$ cat src/rtl/hamming_pkg.sv
// Shared definitions for the serial Hamming encoder and its companion decoder:
// FSM states and the constant functions that lay data bits into Hamming positions.
package hamming_pkg;

    typedef enum logic [1:0] {
        IDLE,
        SHIFT,
        DONE
    } state_t;

    localparam int MAX_DATA_W = 57;
    localparam int MAX_PAR_W  = 6;

    // Smallest r with 2^r >= data_w + r + 1.
    function automatic int par_width(input int data_w);
        int r;
        r = 1;
        for (int i = 0; i < 8; i++) begin
            if ((1 << r) < data_w + r + 1) r = r + 1;
        end
        return r;
    endfunction

    // k-th non-power-of-two position of the 1-based Hamming layout (3, 5, 6, 7, 9, ...).
    function automatic int data_pos(input int k);
        int cnt;
        int pos;
        cnt = 0;
        pos = 0;
        for (int p = 3; p < 128; p++) begin
            if ((p & (p - 1)) != 0) begin
                if (cnt == k && pos == 0) pos = p;
                cnt = cnt + 1;
            end
        end
        return pos;
    endfunction

    function automatic logic [MAX_PAR_W-1:0] par_mask(input int k, input int par_w);
        return MAX_PAR_W'(data_pos(k) & ((1 << par_w) - 1));
    endfunction

endpackage

$ cat src/rtl/hamming_par_acc.sv
// Running parity accumulator: XORs a position mask into the parity register for
// every enabled 1 bit. Shared with the serial decoder's syndrome path.
module hamming_par_acc
    import hamming_pkg::*;
#(
    parameter int PAR_W = 3
) (
    input  logic             clk,
    input  logic             rst_n,
    input  logic             clear,
    input  logic             enable,
    input  logic             din,
    input  logic [PAR_W-1:0] mask,
    output logic [PAR_W-1:0] par
);

    always_ff @(posedge clk or negedge rst_n) begin
        if (!rst_n) begin
            par <= '0;
        end else if (clear) begin
            par <= '0;
        end else if (enable) begin
            par <= par ^ (mask & {PAR_W{din}});
        end
    end

endmodule

$ cat src/rtl/hamming_serial_enc.sv
// Serial-in systematic Hamming encoder: takes DATA_W bits LSB first and presents
// {ovr (optional), data, par} with a ready/done handshake on the word side.
module hamming_serial_enc
    import hamming_pkg::*;
#(
    parameter int  DATA_W   = 4,
    parameter int  EXTENDED = 0,
    localparam int PAR_W    = par_width(DATA_W),
    localparam int CODE_W   = DATA_W + PAR_W + EXTENDED
) (
    input  logic              clk,
    input  logic              rst_n,
    input  logic              start,
    input  logic              din,
    input  logic              din_valid,
    input  logic              out_ready,
    output logic              ready,
    output logic              done,
    output logic [CODE_W-1:0] dout
);

    localparam int CNT_W = (DATA_W > 1) ? $clog2(DATA_W) : 1;
    localparam int TBL_N = 1 << CNT_W;
    localparam logic [CNT_W-1:0] LAST_CNT = CNT_W'(DATA_W - 1);

    if (DATA_W < 1 || DATA_W > MAX_DATA_W) begin : g_bad_data_w
        $error("hamming_serial_enc: DATA_W=%0d outside 1..%0d", DATA_W, MAX_DATA_W);
    end
    if (EXTENDED != 0 && EXTENDED != 1) begin : g_bad_extended
        $error("hamming_serial_enc: EXTENDED must be 0 or 1");
    end

    state_t             state;
    state_t             state_next;
    logic [CNT_W-1:0]   bit_cnt;
    logic [DATA_W-1:0]  data;
    logic [DATA_W-1:0]  data_next;
    logic [PAR_W-1:0]   par;
    logic [PAR_W-1:0]   par_next;
    logic [PAR_W-1:0]   mask;
    logic [PAR_W-1:0]   mask_tbl [TBL_N];
    logic [CODE_W-1:0]  word;
    logic               clear;
    logic               enable;
    logic               last;

    // Unreachable counter values get a zero mask so the table is fully defined.
    for (genvar k = 0; k < TBL_N; k++) begin : g_mask
        if (k < DATA_W) begin : g_used
            assign mask_tbl[k] = PAR_W'(par_mask(k, PAR_W));
        end else begin : g_pad
            assign mask_tbl[k] = '0;
        end
    end

    assign mask   = mask_tbl[bit_cnt];
    assign clear  = (state == IDLE) && start;
    assign enable = (state == SHIFT) && din_valid;
    assign last   = enable && (bit_cnt == LAST_CNT);

    hamming_par_acc #(
        .PAR_W (PAR_W)
    ) u_par_acc (
        .clk    (clk),
        .rst_n  (rst_n),
        .clear  (clear),
        .enable (enable),
        .din    (din),
        .mask   (mask),
        .par    (par)
    );

    // The final bit is folded in combinationally so dout loads on the same edge.
    always_comb begin
        data_next          = data;
        data_next[bit_cnt] = din;
        par_next           = par ^ (mask & {PAR_W{din}});
    end

    if (EXTENDED != 0) begin : g_ext
        assign word = {^{data_next, par_next}, data_next, par_next};
    end else begin : g_std
        assign word = {data_next, par_next};
    end

    always_ff @(posedge clk or negedge rst_n) begin
        if (!rst_n) begin
            bit_cnt <= '0;
            data    <= '0;
            dout    <= '0;
        end else if (clear) begin
            bit_cnt <= '0;
            data    <= '0;
        end else if (enable) begin
            data    <= data_next;
            bit_cnt <= last ? '0 : bit_cnt + CNT_W'(1);
            if (last) dout <= word;
        end
    end

    always_ff @(posedge clk or negedge rst_n) begin
        if (!rst_n) state <= IDLE;
        else        state <= state_next;
    end

    always_comb begin
        state_next = state;
        ready      = 1'b0;
        done       = 1'b0;
        case (state)
            IDLE: begin
                ready = 1'b1;
                if (start) state_next = SHIFT;
            end
            SHIFT: begin
                if (last) state_next = DONE;
            end
            DONE: begin
                done = 1'b1;
                if (out_ready) state_next = IDLE;
            end
            default: state_next = IDLE;
        endcase
    end

endmodule

$ cat config.mk
export PLATFORM = asap7
export DESIGN_NAME = hamming_serial_enc
export DESIGN_NICKNAME = d
export VERILOG_FILES = /design/src/rtl/hamming_pkg.sv /design/src/rtl/hamming_par_acc.sv /design/src/rtl/hamming_serial_enc.sv
export SDC_FILE = /design/constraint.sdc
export NUM_CORES = 1
export LEC_CHECK = 0
export BUFFER_PORTS_ARGS = -buffer_cell BUFx2_ASAP7_75t_R
export CORE_ASPECT_RATIO = 0.7
export CORE_UTILIZATION = 56
export CORNER = TC
export DETAILED_ROUTE_END_ITERATION = 8
export PLACE_DENSITY = 0.79
export SYNTH_ARGS = -nofsm -noshare
export SYNTH_HDL_FRONTEND = slang
export SYNTH_SLANG_ARGS = --single-unit
$ cat constraint.sdc
# times in ps, capacitances in fF
create_clock -name clk -period 230 [get_ports clk]
set_input_delay 34.5 -clock clk [delete_from_list [all_inputs] [get_ports clk]]
set_output_delay 34.5 -clock clk [all_outputs]
set_load 1 [all_outputs]
== After elaboration in Yosys (flattened, before gate mapping) ==
Index checks and enable logic that the tools add are counted.
Word-level totals
  output and inout port bits: 9
  register bits: 18
Operators by class
  equal/unequal tests: 6
  $add $sub $neg: 1
  bitwise operators: 4
  muxes and demuxes: 19
  reduce and logical (&&, ||, !) cells: 8
  order comparisons: 3
Operators by type and width (count)
  2-bit 2-to-1 mux: 6
  3-bit 2-to-1 mux: 4
  4-bit 2-to-1 mux: 2
  3-bit binary-select mux with 2-bit select: 1
  2-bit inequality test, second input constant: 3
  2-bit case mux with 3 select lines: 1
  3-bit AND reduction: 2
  4-bit bitwise mux: 1
  2-bit == test, second input constant: 2
  1-bit logical AND: 4
  3-bit bitwise AND: 1
  3-bit greater-or-equal comparator, second input constant: 1
  2-bit by 3-bit < comparator with 1-bit output, second input constant: 1
  1-bit 2-to-1 mux: 3
  2-bit NOT with 3-bit output: 1
  3-bit XOR: 1
  2-bit by 1-bit adder with 2-bit output, second input constant: 1
  1-bit demux with 2-bit select: 1
  2-bit by 1-bit == test with 1-bit output, second input constant: 1
  2-bit by 1-bit greater-or-equal comparator with 1-bit output, second input constant: 1
  2-bit zero test: 1
  2-bit nonzero test: 1
  1-bit NOT: 1

== Longest topological paths before layout ==
Gate-level depths: netlist of run 1.
  word-level depth: 8
  mapped depth: 6
  mapped depth without buffers: 4

== Cells and area by module ==
A second synthesis of run 1 with hierarchy kept.
Second synthesis, totals
  cell total of the unflattened synthesis: 95
  area, all modules: 13.793 um^2
By module, submodules not included
  hamming_serial_enc: cells an instance 79, times used 1, area each 11.300 um^2, sequential area each 5.307 um^2
  hamming_par_acc: cells an instance 16, times used 1, area each 2.493 um^2, sequential area each 1.137 um^2

== Worst setup path before layout of run 1 ==
Ideal clock, no wire load.
  path kind: reg-to-reg
  start point: register bit_cnt[1]
  end point: register dout[6]
  setup time: 18.7 ps
  data required time: 211.3 ps
  cell stages (with the launch flop): 6
  clock period less this slack: 215.2 ps
  buffers on the path: 1
  slack: 14.8 ps
  arrival: 196.4 ps
  cells stage by stage: DFFASRHQNx1 > INVx2 > AND5x2 > BUFx12f > AND2x4 > AO21x2
Between the ends
  word-level cells in the longest chain between the ends: 5
RTL lines
  start, declared: RTL line hamming_serial_enc.sv:35  | logic [CNT_W-1:0] bit_cnt;
  start signal, assigned: RTL line hamming_serial_enc.sv:96  | bit_cnt <= last ? '0 : bit_cnt + CNT_W'(1);
  2-bit by 3-bit < comparator with 1-bit output (not written as such) / 2-bit by 1-bit greater-or-equal comparator with 1-bit output (equally long branches): RTL line hamming_serial_enc.sv:76  | data_next[bit_cnt] = din;
  1-bit logical AND (not written as such): RTL line hamming_serial_enc.sv:76
  1-bit 2-to-1 mux (not written as such): RTL line hamming_serial_enc.sv:76
  1-bit demux with 2-bit select: RTL line hamming_serial_enc.sv:76
  4-bit bitwise mux: RTL line hamming_serial_enc.sv:76
  end signal, assigned: RTL line hamming_serial_enc.sv:97  | if (last) dout <= word;
  end, declared: RTL line hamming_serial_enc.sv:19  | output logic [CODE_W-1:0] dout
Parallel ways exist; a longest one is shown, timed or not.
A chain may end at the register's enable or synchronous reset.

== Final worst setup path of run 1 ==
  start point: register state[0]
  end point: register data[1]
Between the ends
  word-level cells in the longest chain between the ends: 3
RTL lines
  start, declared: RTL line hamming_serial_enc.sv:33  | state_t state;
  start signal, assigned: RTL line hamming_serial_enc.sv:103  | else state <= state_next;
  2-bit by 1-bit == test with 1-bit output / 2-bit zero test (equally long branches): RTL line hamming_serial_enc.sv:58, hamming_serial_enc.sv:57
  1-bit logical AND (on tied branches): RTL line hamming_serial_enc.sv:58, hamming_serial_enc.sv:57
  2-bit nonzero test (no source line) / 4-bit 2-to-1 mux (equally long branches)
  end signal, assigned: RTL line hamming_serial_enc.sv:95  | data <= data_next;
  end, declared: RTL line hamming_serial_enc.sv:36  | logic [DATA_W-1:0] data;
Parallel ways exist; a longest one is shown, timed or not.

==> impl_metrics.toml, run 1 <==
[die]
start_util_pct = 59.2
die_area_sq_um = 50.5
rows = 15
chipWidth_microns = 8.08
io-pin-count = 15
core_sq_um = 24.5
die_h_microns = 6.26

[sta]
finalWorstPathRequiredPeriod_ps = 221
tns_ps = 0
rsz0062_at_grt = "no"
setup_viol = 0
drv_slew = 0
clock.fmax_ghz = 4.53
clock-skew-final_ps = 4.12
finalHoldViolations = 0
fin_crit_sh_pct = 96.0
slew_headroom_pct = 76.2
worst_pin_slew_ps = 76.3
final.setup.worst_slack_ps = 9.10

[routing]
wl_per_cell_microns = 1.40
wirelength_microns = 229
route.detailed.drc = 0
num_vias = 972
first_iter_violations = 24
drtPass1Iterations = 2
viasPerCell = 5.93
ant_nets = 0

[job]
maxCapViolCount = 0

[critical_path]
critPathBufInv = 0
end_kind = "register"
ff2ff_setup_slack_ps = 9
timing.critical_path.max_delay_family = "flip-flops"
critical-path-max-stage-delay_ps = 85
cp_cell_sequence = "NAND3x1 -> OA31x2 -> AO21x1 -> AO32x1"
cp.arrival_ps = 252
critical_path_peak_fanout = 6
crit_required_ps = 261
critPathKind = "reg -> reg"
critPathLaunchType = "register"
crit_path_top_delay_cell = "DFFASRHQNx1"

[synthesis]
synth-warning-count = 1
synth.distinct_cells = 27
synth-adder-area-share_pct = 0
synth-simple-area-share_pct = 19.4
synth_seq_area_share_pct = 44.5
synth_xor_area_share_pct = 4.43
synth_area_leaders = "DFFASRHQNx1 (44%), AO21x1 (8.5%), INVx1 (5.4%)"
synth_comb_area_leader = "simple AND/OR/NAND/NOR gates"
synthesis.instances = 100
synth.ff_latch_count = 17
synth_area_sq_um = 14.5
synth_compound_area_share_pct = 18.1
yosysTopAreaCell = "DFFASRHQNx1"
synth.top_cell.area_share_pct = 44.5
avgSynthCellArea_sq_um = 0.145

[clock_tree]
ctsResizeCount = 0
cts_sinks = 17
cts_buffers = 3
tritoncts = "built"
clkSlewWorstSetupHoldPaths_ps = 31
cts_max_level = 1
clk_latency_ps = 45
cts-root-buf = "BUFx2"
cts_buffer_depth = 2

[run_status]
outcome = "finished clean"

[power]
p_sw_uw = 159
p_total_uw = 451
seq_power_share_pct = 36.0
p_leak_uw = 0.0115
vdd_drop_max_uv = 4130
powerDensity_mw_per_mm2 = 26400
sw_frac_of_total_pct = 35.3
p_clk_share_pct = 13.2
combPwrFrac_pct = 50.8
internal_power_uw = 291

[grt]
grt_max_degree = 18
grt_overflow_total = 0
grt_pass1_vias = 849
grtUsageTotal_pct = 5.95
grt_pass1_wl_microns = 364

[min_path]
hp-class = "in -> async"

[placement]
io_buffers = 14
pre_cts_ws_ps = 10.7
gp_congestion = 0.478
dp.cells = 158
dp_hpwl_microns = 170

[cells_and_area]
final_cells = 164
register_area_sq_um = 6.44
syn_to_final_growth_pct = 18.0
layout-drive-gt1-share_pct = 38.8
antenna_cells = 0
fillers = 122
multiInputGateArea_sq_um = 6.08
layout.nets = 141
## power groups by stage
stage          Combinational [uW]  Sequential (uW)  Clock, uW
3_5_place_dp                  225              166          0
3_3_place_gp                  221              166          0
6_report                      229              162       59.4
4_1_cts                       229              162       60.6
5_1_grt                       239              165       62.5
2_1_floorplan                 198              160          0
## timing repair
action | in CTS | in global routing
pin swaps | 0 | 1
endpoints found under the setup margin | 1 | 3
hold buffers | 1 | 0
hold endpoints to repair | 17 | 0
setup buffers | 1 | 0
gates cloned | 0 | 0
## metrics by stage
stage	area (sq um)	util, %	hold slack (ps)
5_1_grt	17.1	69.8	5.78
6_report	17.1	69.8	6.23
4_1_cts	17.1	69.8	6.44
2_1_floorplan	15.2	-	13.3
3_5_place_dp	16.5	67.4	46.4
3_3_place_gp	16.5	67.4	46.2
## Yosys cell counts
library cell / count
DFFASRHQNx1: 17
OA31x2: 1
AO21x1: 14
OA21x2: 4
AO221x1: 1
AND2x4: 2
BUFx2: 1
XNOR2x2: 4
AO21x2: 5
AND4x1: 4
AND2x2: 6
OR4x1: 1
BUFx12f: 1
AND3x4: 1
INVx1: 18
NAND2x1: 5
AND3x2: 1
INVx2: 2
NOR2x1: 1
AND3x1: 1
NAND3x1: 1
AO32x1: 1
AND5x2: 1
BUFx6f: 4
INVx5: 1
OR5x1: 1
TIEHIx1: 1
## cells by family (layout without fill, tap and decap cells)
family | count (synthesis) | count (layout)
flops | 17 | 17
simple gates | 25 | 25
other cells | 1 | 17
xor+xnor | 4 | 4
compound gates | 26 | 26
buf+inv | 27 | 45
## worst paths after layout
kind                                   endpoint  cells after the start            startpoint
hold reg to reg             dout[5]$_DFFE_PN0P_                      2   data[2]$_DFFE_PN0P_
hold / removal              dout[3]$_DFFE_PN0P_                      2                 rst_n
min in group clk           state[1]$_DFFE_PN0P_                      3             out_ready
setup / recovery            data[1]$_DFFE_PN0P_                      4  state[0]$_DFFE_PN0P_
setup reg to reg            data[1]$_DFFE_PN0P_                      4  state[0]$_DFFE_PN0P_
max in group asynchronous  state[0]$_DFFE_PN0P_                      2                 rst_n
## layer usage
| metal | vias to the layer above | global-route usage, % | routed length (microns) |
|---|---|---|---|
| M5 | 0 | 1.91 | 6 |
| M6 | 0 | 0 | 0 |
| M3 | 54 | 11.5 | 115 |
| M2 | 535 | 12.7 | 87 |
| M4 | 10 | 3.16 | 20 |
| M1 | 373 | - | - |
| M7 | - | 0 | 0 |
## layout by cell type, fill, tap and decap left out, drive strengths merged
| cell type | n |
|---|---|
| BUF | 24 |
| INV | 21 |
| AO21 | 19 |
| DFFASRHQN | 17 |
| TIEHI | 17 |
| AND2 | 8 |
| NAND2 | 5 |
| XNOR2 | 4 |
| AND4 | 4 |
| OA21 | 4 |
| AND3 | 3 |
| OR5 | 1 |
| AND5 | 1 |
| NAND3 | 1 |
| OA31 | 1 |
| AO32 | 1 |
| AO221 | 1 |
| OR4 | 1 |
| NOR2 | 1 |
## flip-flops by register name, indices dropped and copies added, names as in the netlist
name and count:
dout 7, u_par_acc.par 3, data 3, state 2, bit_cnt 2
## cell type report
type                       instances  area share (%)
timing repair buffer              20            8.95
tie                               17            4.35
sequential                        17            37.7
inverter                          21            5.88
clock buffer                       4            2.47
multi-input combinational         55            35.5
tap                               30            5.12
(Power assumes the default switching activity.)
==> run 2, diff against run 1 <==
BUFFER_PORTS_ARGS = not set   (was -buffer_cell BUFx2_ASAP7_75t_R)
CORE_UTILIZATION = 61   (was 56)
DONT_BUFFER_PORTS = 1   (was not set)
==> impl_metrics.toml, run 2 (synthesis results as in run 1) <==
[routing]
ant_nets = 0
first_iter_violations = 33
drtPass1Iterations = 3
route.detailed.drc = 0
wl_per_cell_microns = 1.49
wl_m4_microns = 23
drt-m2-wl_microns = 87
viasPerCell = 6.01
num_vias = 913
route.m3.wl_microns = 105
wirelength_microns = 226

[sta]
tns_ps = 0
fin_worst_hold_slack_ps = 3.23
finalHoldViolations = 0
slew_headroom_pct = 76.7
clock.fmax_ghz = 4.53
fin_crit_sh_pct = 95.9
rsz0062_at_grt = "no"
worst_pin_slew_ps = 74.6
clock-skew-final_ps = 4.02
finalWorstPathRequiredPeriod_ps = 221
setup_viol = 0
drv_slew = 0

[clock_tree]
cts_buffer_depth = 2
cts_buffers = 3
cts_max_level = 1
clkSlewWorstSetupHoldPaths_ps = 31
cts-root-buf = "BUFx2"
cts_sinks = 17
tritoncts = "built"
clk_latency_ps = 45

[grt]
grt_pass1_wl_microns = 368
grtUsageTotal_pct = 6.35
grt_pass1_vias = 847
grtUsagem2_pct = 13.4
grt_busiest_layer = "M2"
grt_max_degree = 18
use_m3_pct = 12.8
m4_usage_pct = 3.29
grt_overflow_total = 0

[cells_and_area]
largest_register = "dout"
final_cell_mix = "INVx1 (17), DFFASRHQNx1 (17), TIEHIx1 (17)"
final_cells = 152
largest_register_ffs = 7
syn_to_final_growth_pct = 12.6
register_area_sq_um = 6.44
layout.nets = 131
antenna_cells = 0
multiInputGateArea_sq_um = 6.08
fillers = 110
layout-drive-gt1-share_pct = 34.7
reg_top3 = "dout (7), data (3), u_par_acc.par (3)"

[die]
chipWidth_microns = 7.83
core_sq_um = 21.8
rows = 14
die_h_microns = 6.08
start_util_pct = 66.4
io-pin-count = 15
die_area_sq_um = 47.6

[critical_path]
end_kind = "register"
crit_path_top_delay_cell = "DFFASRHQNx1"
critPathLaunchType = "register"
cp.arrival_ps = 250
timing.critical_path.max_delay_family = "flip-flops"
critPathBufInv = 1
critical-path-max-stage-delay_ps = 86
critPathKind = "reg -> reg"
cp_cell_sequence = "BUFx3 -> AND3x4 -> AND4x1 -> AO221x1"
critical_path_peak_fanout = 13
crit_required_ps = 259

[power]
powerDensity_mw_per_mm2 = 26100
vdd_drop_max_uv = 10000
p_leak_uw = 0.0106

[placement]
gp_congestion = 0.483
io_buffers = 0
dp_hpwl_microns = 166
dp.cells = 141

[min_path]
hp-class = "in -> reg"

[run_status]
outcome = "finished clean"

[job]
maxCapViolCount = 0
## run 2: area by class of cell
cell class                      count  share of cell area (%)
Sequential cell                    17                    39.5
Multi-Input combinational cell     55                    37.3
Inverter                           21                    6.26
Tap cell                           28                    5.00
Timing Repair Buffer               10                    4.83
Tie cell                           17                    4.56
Clock buffer                        4                    2.59
## run 2: where the power goes
part	switching (uW)	internal [uW]
Combinational	97.7	107
Sequential	26.3	136
Clock	27.8	31.6
## run 2: repair_timing
item	in CTS	in global routing
setup buffers	0	1
endpoints found under the setup margin	0	2
hold buffers	5	1
endpoints found under the hold margin	20	1
resized for setup	0	1
## run 2: per-stage QoR
step                      cell area, sq um  worst slack [ps]  total power [uW]  util, %
after floorplan                       15.2              14.8               359        -
after global placement                15.4              13.1               361     70.3
after detailed placement              15.4              7.80               364     70.3
after CTS                             16.1             0.142               425     73.9
after global routing                  16.3              2.43               441     74.7
final                                 16.3              9.32               426     74.7
## run 2: per-layer routing
metal,up-vias,share of wire (%)
M4,12,10
M2,493,38
M6,0,0
M3,55,46
M5,0,4.0
M1,353,-
M7,-,0
## run 2: worst paths after layout
path	start	endpoint	cells past startpoint	slack (ps)
worst max-delay path	state[1]$_DFFE_PN0P_	data[0]$_DFFE_PN0P_	4	9
worst min-delay path	din	u_par_acc.par[1]$_DFFE_PN0P_	2	3
worst max register to register	state[1]$_DFFE_PN0P_	data[0]$_DFFE_PN0P_	4	9
worst min register to register	data[2]$_DFFE_PN0P_	dout[5]$_DFFE_PN0P_	2	64
max in group asynchronous	rst_n	data[1]$_DFFE_PN0P_	2	200
min in group asynchronous	rst_n	u_par_acc.par[2]$_DFFE_PN0P_	2	7
## run 2: worst register-to-register path, stage delays in order, from the launching register on
cell	delay (ps)
DFFASRHQNx1	86
BUFx3	30
AND3x4	35
AND4x1	34
AO221x1	20
==> run 3, diff against run 2 <==
CORE_UTILIZATION = 55   (was 61)
PLACE_DENSITY = 0.76   (was 0.79)
SYNTH_HIERARCHICAL = 1   (was not set)
SYNTH_MINIMUM_KEEP_SIZE = 0   (was not set)
clock period = 190 ps   (was 230 ps; I/O delays follow)
==> impl_metrics.toml, run 3 <==
[power]
internal_power_uw = 372
combPwrFrac_pct = 52.5
p_clk_share_pct = 12.7
sw_frac_of_total_pct = 35.5
p_sw_uw = 204
p_total_uw = 576
powerDensity_mw_per_mm2 = 33300
p_leak_uw = 0.0125
vdd_drop_max_uv = 5780
seq_power_share_pct = 34.8

[critical_path]
timing.critical_path.max_delay_family = "flip-flops"
critical_path_peak_fanout = 9
end_kind = "register"
critPathBufInv = 2
r2r_cells = 5
crit_required_ps = 221
cp.arrival_ps = 251
critPathKind = "reg -> reg"
critPathLaunchType = "register"
crit_path_top_delay_cell = "DFFASRHQNx1"
worst_path_most_repeated_cell = "BUFx6f"
cp_cell_sequence = "BUFx6f -> OR5x1 -> BUFx6f -> NAND2x1 -> OA21x2"
cp.depth = 5
critical-path-max-stage-delay_ps = 70

[sta]
final.setup.worst_slack_ps = -29.6
clock-skew-final_ps = 2.30
slew_headroom_pct = 76.9
finalWorstPathRequiredPeriod_ps = 220
setup_viol = 18
worst_pin_slew_ps = 74.0
fin_crit_sh_pct = 116
drv_slew = 0
clock.fmax_ghz = 4.55
rsz0062_at_grt = "yes"
finalHoldViolations = 0

[synthesis]
synthesis.instances = 95
synth_seq_area_share_pct = 46.7
synth_compound_area_share_pct = 12.8
synth-warning-count = 33
synth_comb_area_leader = "simple AND/OR/NAND/NOR gates"
yosysTopAreaCell = "DFFASRHQNx1"
synthArstFlopShare_pct = 100
synth.ff_latch_count = 17
synth_area_sq_um = 13.8
synth.top_cell.area_share_pct = 46.7
synth_area_leaders = "DFFASRHQNx1 (47%), NAND2x1 (5.7%), INVx1 (5.1%)"
synthTopCellsByCount = "DFFASRHQNx1 (17), INVx1 (16), NAND2x1 (9), AO21x1 (7), OA21x2 (6)"
synth_xor_area_share_pct = 8.46
synth_ff_type = "DFFASRHQNx1"
synth-adder-area-share_pct = 0
synth.distinct_cells = 25
synth_most_common_cell = "DFFASRHQNx1"
avgSynthCellArea_sq_um = 0.145
synth-simple-area-share_pct = 18.5

[placement]
dp_hpwl_microns = 161
io_buffers = 0
placed_area_sq_um = 15.6
gp_congestion = 0.485

[routing]
first_iter_violations = 8
route.m3.wl_microns = 118
drtPass1Iterations = 2
viasPerCell = 5.61
num_vias = 892
drt-m2-wl_microns = 83
ant_nets = 0
wl_per_cell_microns = 1.48
route.detailed.drc = 0
wirelength_microns = 235
wl_m4_microns = 27

[grt]
grt_pass1_wl_microns = 369
grt_pass1_vias = 824
grt_overflow_total = 0
grt_max_degree = 18
grtUsageTotal_pct = 6.13

[clock_tree]
cts_buffers = 3
tritoncts = "built"
cts_sinks = 17
clk_latency_ps = 45
clkSlewWorstSetupHoldPaths_ps = 33
cts-root-buf = "BUFx2"
cts_max_level = 1
cts_buffer_depth = 2

[cells_and_area]
fin_area_sq_um = 17.3
layout.nets = 136
largest_register = "dout"
syn_to_final_growth_pct = 25.3
reg_top3 = "dout (7), data (3), u_par_acc/par (3)"
multiInputGateArea_sq_um = 5.90
layout-drive-gt1-share_pct = 38.8
antenna_cells = 0
largest_register_ffs = 7
fillers = 124
register_area_sq_um = 6.44
final_cell_mix = "DFFASRHQNx1 (17), TIEHIx1 (17), INVx1 (14)"

[die]
core_sq_um = 24.1
die_area_sq_um = 49.4
chipWidth_microns = 7.99
die_h_microns = 6.19
start_util_pct = 57.3
rows = 15
io-pin-count = 15

[run_status]
violations = "setup timing"
outcome = "finished, violations left"

[min_path]
hp-class = "in -> async"

[job]
maxCapViolCount = 0
==> run 3: worst register-to-register path, stage delays in order, from the launching register on <==
cell and delay, ps:
DFFASRHQNx1 70, BUFx6f 26, OR5x1 45, BUFx6f 27, NAND2x1 14, OA21x2 23
==> run 3: what timing repair did <==
item	CTS	global route
cloned	0	1
pin swaps	3	4
hold buffers	4	0
setup endpoints to repair	18	18
endpoints found under the hold margin	22	0
setup buffers	2	3
resized for setup	2	6
==> run 3: layout make-up <==
type                       count  area share, %
sequential                    17           37.3
multi-input combinational     52           34.2
timing repair buffer          19           10.3
inverter                      20           6.41
tap                           30           5.06
tie                           17           4.30
clock buffer                   4           2.45
==> run 3: kinds of logic (layout without fill, tap and decap cells) <==
logic type                count (synthesis)  count (layout)
buffers and inverters                    25              43
AOI/OAI and AO/OA                        17              17
and+or+nand+nor                          27              28
xor gates and xnor gates                  7               7
DFF                                      17              17
other                                     2              17
==> run 3: final timing paths <==
check / endpoint / from / slack (ps)
worst max register to register: dout[3]$_DFFE_PN0P_ / state[0]$_DFFE_PN0P_ / -30
worst max-delay path: dout[3]$_DFFE_PN0P_ / state[0]$_DFFE_PN0P_ / -30
worst min-delay path: dout[5]$_DFFE_PN0P_ / rst_n / 0.1
min in group clk: u_par_acc/par[2]$_DFFE_PN0P_ / din / 0.9
max in group asynchronous: u_par_acc/par[0]$_DFFE_PN0P_ / rst_n / 166
worst min register to register: data[0]$_DFFE_PN0P_ / data[0]$_DFFE_PN0P_ / 68
==> run 3: stage by stage <==
| stage | hold slack (ps) | worst slack [ps] | TNS (ps) | util, % | std cells |
|---|---|---|---|---|---|
| 2_1_floorplan | 7.34 | -28.1 | -322 | - | 110 |
| 3_3_place_gp | 7.65 | -22.2 | -250 | 64.7 | 145 |
| 3_5_place_dp | 7.66 | -25.7 | -291 | 64.7 | 145 |
| 4_1_cts | 0.313 | -28.7 | -335 | 69.2 | 155 |
| 5_1_grt | 0.575 | -37.6 | -502 | 71.8 | 159 |
| 6_report | 0.123 | -29.6 | -395 | 71.8 | 159 |
==> run 3: power groups by stage <==
stage          registers [uW]  logic (uW)  clock network (uW)
3_5_place_dp              204         270                   0
2_1_floorplan             208         231                   0
4_1_cts                   201         283                73.7
5_1_grt                   203         318                75.7
3_3_place_gp              203         267                   0
6_report                  200         302                73.2
==> run 3: metal layers <==
metal  part of all wire, %  vias up  GRT usage (%)
M7                       0        -              0
M3                      50       63           13.1
M6                       0        0              0
M1                       -      341              -
M4                      11        9           3.52
M2                      35      479           11.7
M5                     2.1        0           1.73
